[config.mk]
export PLATFORM = asap7
export DESIGN_NAME = instr_fetch_unit
export DESIGN_NICKNAME = d
export VERILOG_FILES = /design/src/rtl/instr_fetch_unit.sv
export SDC_FILE = /design/constraint.sdc
export NUM_CORES = 2
export LEC_CHECK = 0
export BUFFER_PORTS_ARGS = -buffer_cell BUFx4_ASAP7_75t_R
export CAP_MARGIN = 20
export CORE_UTILIZATION = 30
export CORNER = BC
export CTS_CLUSTER_SIZE = 24
export DETAILED_ROUTE_END_ITERATION = 6
export PLACE_DENSITY = 0.46
export SYNTH_ARGS = -nofsm -noshare
export SYNTH_HDL_FRONTEND = slang
export SYNTH_SLANG_ARGS = --single-unit
[constraint.sdc]
# times in ps, capacitances in fF
create_clock -name clk -period 310 [get_ports clk]
set_clock_uncertainty 5 [all_clocks]
set_input_delay 62 -clock clk [delete_from_list [all_inputs] [get_ports clk]]
set_output_delay 62 -clock clk [all_outputs]
set_load 2 [all_outputs]
[src/rtl/instr_fetch_unit.sv]
// Instruction fetch responder: program counter, writable instruction memory and
// instruction register, plus a program-load port used before execution starts.
module instr_fetch_unit #(
  parameter int unsigned ADDR_W = 7,
  parameter int unsigned DATA_W = 16,
  parameter int unsigned DEPTH  = 128
) (
  input  logic              clk,
  input  logic              ResetN,
  input  logic              PC_Clr,
  input  logic              PC_Up,
  input  logic              IR_Id,
  input  logic              Prog_en,
  input  logic              Prog_wr,
  input  logic [DATA_W-1:0] Prog_data,
  output logic [DATA_W-1:0] IR,
  output logic [ADDR_W-1:0] PC,
  output logic              Ready,
  output logic [ADDR_W:0]   Prog_cnt,
  output logic              Prog_ovf
);

  typedef enum logic [1:0] {StIdle, StProg, StRun} state_e;

  localparam logic [ADDR_W:0]   CntMax = (ADDR_W + 1)'(DEPTH);
  localparam logic [ADDR_W:0]   CntOne = (ADDR_W + 1)'(1);
  localparam logic [ADDR_W-1:0] PcOne  = ADDR_W'(1);

  state_e              state_q, state_d;
  logic [ADDR_W-1:0]   pc_q, pc_d;
  logic [DATA_W-1:0]   ir_q, ir_d;
  logic [ADDR_W:0]     cnt_q, cnt_d;
  logic                ovf_q, ovf_d;
  logic                ready_q, ready_d;

  logic                mem_we;
  logic [ADDR_W-1:0]   mem_waddr;
  logic [DATA_W-1:0]   mem_rdata;
  logic [DATA_W-1:0]   mem_q [DEPTH];

  // Combinational read port addressed by the current PC.
  assign mem_rdata = mem_q[pc_q];

  // Next-state logic for the load/run mode FSM.
  always_comb begin
    state_d = state_q;
    unique case (state_q)
      StIdle:  state_d = Prog_en ? StProg : StRun;
      StProg:  state_d = Prog_en ? StProg : StRun;
      StRun:   state_d = Prog_en ? StProg : StRun;
      default: state_d = StIdle;
    endcase
  end

  // Datapath next-state: load-session bookkeeping in PROG, fetch actions in RUN.
  always_comb begin
    pc_d      = pc_q;
    ir_d      = ir_q;
    cnt_d     = cnt_q;
    ovf_d     = ovf_q;
    mem_we    = 1'b0;
    mem_waddr = cnt_q[ADDR_W-1:0];
    ready_d   = (state_d == StRun);

    if (state_d == StProg && state_q != StProg) begin
      // New load session starts clean.
      pc_d  = '0;
      ir_d  = '0;
      cnt_d = '0;
      ovf_d = 1'b0;
    end else if (state_q == StProg) begin
      if (Prog_wr) begin
        if (cnt_q < CntMax) begin
          mem_we = 1'b1;
          cnt_d  = cnt_q + CntOne;
        end else begin
          ovf_d = 1'b1;
        end
      end
      if (state_d == StRun) begin
        pc_d = '0;
        ir_d = '0;
      end
    end else if (state_q == StRun) begin
      // IR samples memory at the pre-update PC, so a Fetch cycle gets the old word.
      if (IR_Id) begin
        ir_d = mem_rdata;
      end
      if (PC_Clr) begin
        pc_d = '0;
      end else if (PC_Up) begin
        pc_d = pc_q + PcOne;
      end
    end
  end

  // State and datapath registers.
  always_ff @(posedge clk or negedge ResetN) begin
    if (!ResetN) begin
      state_q <= StIdle;
      pc_q    <= '0;
      ir_q    <= '0;
      cnt_q   <= '0;
      ovf_q   <= 1'b0;
      ready_q <= 1'b0;
    end else begin
      state_q <= state_d;
      pc_q    <= pc_d;
      ir_q    <= ir_d;
      cnt_q   <= cnt_d;
      ovf_q   <= ovf_d;
      ready_q <= ready_d;
    end
  end

  // Instruction memory write port; deliberately not reset so a program survives ResetN.
  always_ff @(posedge clk) begin
    if (mem_we) begin
      mem_q[mem_waddr] <= Prog_data;
    end
  end

  assign IR       = ir_q;
  assign PC       = pc_q;
  assign Ready    = ready_q;
  assign Prog_cnt = cnt_q;
  assign Prog_ovf = ovf_q;

endmodule
==> qor.yml <==
grt:
  grt_pass1_vias: 82880
  grt_max_degree: 47
  grt_pass1_wl_um: 57620
  track_usage_pct: 9.844
  overflow: 0
setup_path:
  max_stage_delay_ps: 46
  reg2reg_depth: 10
  crit_chain: "BUFx6f, CKINVDCx16, BUFx12f, BUFx6f, OA211x2, OR4x1, AO221x2, OA21x2, AND4x1, OR3x1"
  crit_path_end: "IR[5]"
  startpoint: "PC[0]"
  path_class: "reg2reg"
  critPathCaptureType: "flop"
  crit_top_cell: "BUFx6f"
  r2r-end: "IR[5]"
  worstPathMaxFanout: 30
  path_delay_family: "compound AO/OA/AOI/OAI gates"
  reg2reg_slack_ps: -29
  required_ps: 404
  crit-reg2reg-launch: "PC[0]"
  crit_slowest_cell: "DFFASRHQNx1"
  start_kind: "flop"
  path_buf_inv: 4
  worst-path-stages: 10
  critPathArrivalTime_ps: 433
synthesis:
  syn_area_per_cell_sq_um: 0.1258
  synth.cell_area_sq_um: 1389
  synthCells: 11050
  synth_seq_area_share_pct: 43.92
  ys_ff_latch: 2082
  ys_types: 35
  ys_warn_count: 1
detailed_routing:
  final_antenna_net_count: 0
  dr.pass1.iters: 7
  vias: 98760
  drtIter0Drc: 2265
  drt_wl_total_um: 42150
  wire_per_inst_um: 3.494
  via_per_inst: 8.186
  drc: 0
clock_network:
  ctsLongestPathBuffers: 4
  cts-root-buf: "BUFx16f"
  cts_max_level: 3
  cts.sinks: 2082
  path_clk_slew_ps: 14
  cts_buffers: 117
  cts_tree: "built"
  clk_latency_ps: 107
timing:
  worst_slew_pin_slew_ps: 202.8
  slew-limit-headroom_pct: 36.64
  maxClockFrequency_mhz: 2948
  setup_viol: 16
  hold_violations: 0
  post-route-period-util_pct: 109.4
  rsz0062_at_grt: "yes"
  slew_viol_final: 0
  fin_ws_ps: -29.25
  finalCriticalPeriod_ps: 339.2
final_layout:
  n_antenna_cell: 0
  nNetsFinal: 11240
  area.growth.synth_to_final_pct: 9.913
  design_area_sq_um: 1527
  nFillCells: 20660
  drive_above_1_share_pct: 22.67
placement:
  pre_cts_slack_ps: -34.46
  gp_congestion: 0.5831
  hpwlAfterDp_um: 28210
  numPortBuffers: 55
  placed_cell_area_sq_um: 1423
die:
  rows: 251
  core_area_sq_um: 4607
  die_h_um: 70.05
  die_area_sq_um: 4907
  initial_core_util_pct: 30.15
  dieWidth_um: 70.05
  io_pins: 56
power:
  power_density_nw_per_um2: 15580
  switchingPower_uw: 5740
  seq_power_share_pct: 43.7
  power_frac_comb_pct: 13.2
  irDropWorstVdd_v: 0.008463
  leakage_uw: 1.104
  clockPowerShare_pct: 43.1
  p_sw_share_pct: 24.13
  p_int_uw: 18050
status:
  outcome: "finished, violations left"
  violations: "setup timing"
run:
  cap_viol_max_count: 0
worst_hold_path:
  hp-class: "in2reg"
-- power by group through the flow --
stage	registers [uW]	logic [uW]	clock network, uW
floorplan	10800	2120	0
global placement	10800	2720	0
detailed placement	10800	2710	0
CTS	10400	2970	10300
global route	10400	3260	10600
finish	10400	3150	10200
-- logic make-up after synthesis --
group,after synthesis,synth area share [%]
compound gates,3285,23.18
xor+xnor,1,0.01154
buf+inv,2014,9.132
flops,2082,43.92
other cells,1,0.003149
simple gates,3662,23.75
-- cell usage in the layout, fill, tap and decap left out, types with 34 or more instances in the layout --
cell type    instances
AO21x1            2136
NAND2x1           1101
BUFx2               80
DFFASRHQNx1         34
AND2x4              79
BUFx24             122
DFFHQNx1          2048
OR3x1               60
AND3x1              53
OA21x2              49
OA211x2            952
AND2x2              66
BUFx4f              45
BUFx12f             76
OA33x2              38
OR5x1              125
OR4x1               63
NOR2x1            2053
TIEHIx1             34
BUFx3              451
INVx1              971
BUFx6f             370
BUFx4               59
-- cells in the mapped netlist --
library cell	instances	share of area [%]
DFFHQNx1	2048	43
OA21x2	49	0.36
BUFx12f	7	0.13
OR3x1	60	0.38
TIEHIx1	1	0.0031
OR5x1	125	1.0
XNOR2x2	1	0.012
BUFx2	715	3.8
BUFx4f	46	0.39
AO33x2	31	0.33
OR2x2	22	0.14
AOI21x1	5	0.042
AND4x1	20	0.15
NOR2x1	2054	13
AND2x2	68	0.43
OR4x1	64	0.47
OA33x2	38	0.40
AO22x1	3	0.028
AO21x2	2	0.015
NOR2x2	3	0.031
AND2x4	79	0.83
INVx2	3	0.013
AOI22x1	2	0.021
INVx6	1	0.0084
BUFx3	244	1.5
OA211x2	952	8.0
AND3x1	62	0.39
OAI21x1	17	0.14
NAND2x1	1105	7.0
BUFx6f	22	0.23
DFFASRHQNx1	34	0.93
AO21x1	2159	14
AO221x1	16	0.17
AO32x1	11	0.092
INVx1	976	3.1
-- routing by layer --
| layer | track usage [%] | part of all wire [%] | wire length [um] |
|---|---|---|---|
| M2 | 24.93 | 43 | 18210 |
| M7 | 0 | 0 | 0 |
| M5 | 1.103 | 1.5 | 646 |
| M4 | 1.679 | 7.6 | 3216 |
| M3 | 20.01 | 48 | 20070 |
| M6 | 0 | 0.0047 | 2 |
-- area by class of cell --
cell class	instances	area, sq um	area share [%]
multi-input cells	6949	653.7	42.81
clock buffers	190	65.32	4.278
well taps	755	22.02	1.442
flip-flops and latches	2082	610.1	39.96
inverters	980	43.45	2.846
repair buffers	1049	127.7	8.362
clock inverters	25	3.135	0.2053
tie cells	34	1.487	0.09740
-- through the flow --
stage / cells / setup TNS [ps] / total power [uW] / utilization (%) / hold WS (ps)
floorplan: 11080 / 0 / 12870 / - / 31.89
global placement: 11620 / -369.8 / 13480 / 30.89 / 39.90
detailed placement: 11620 / -361.2 / 13480 / 30.89 / 39.95
CTS: 11990 / -288.8 / 23720 / 32.88 / 0.1457
global route: 12060 / -441.4 / 24290 / 33.14 / 13.22
finish: 12060 / -301.9 / 23790 / 33.14 / 23.83
-- worst min-delay path: cells and delay by family --
kind | cells | cell delay, ps
buf+inv | 4 | 68
compound gates | 1 | 16
-- flip-flops by register name (all words and copies together) (netlist names) --
register,cells
IR,16
PC,7
Prog_cnt,8
Prog_ovf,1
Ready,1
mem_q,2048
state_q,1
-- what timing repair did --
item	CTS	global route
setup endpoints to repair	29	17
setup buffers	71	65
endpoints found under the hold margin	337	0
cloned	18	14
pin swaps	39	57
gates resized for setup	213	82
hold buffers	66	0
-- how the worst min path moves through the flow --
stage | from | end | slack, ps | depth (start not counted)
CTS | IR_Id | IR[13] | 0.1 | 6
floorplan | IR[2] | IR[2] | 32 | 1
global route | Prog_data[6] | mem_q[31][6] | 13 | 3
detailed placement | mem_q[127][10] | mem_q[127][10] | 40 | 2
global placement | mem_q[127][1] | mem_q[127][1] | 40 | 2
finish | Prog_data[0] | mem_q[33][0] | 24 | 5
Note: power is estimated with default switching activity, not from simulation.
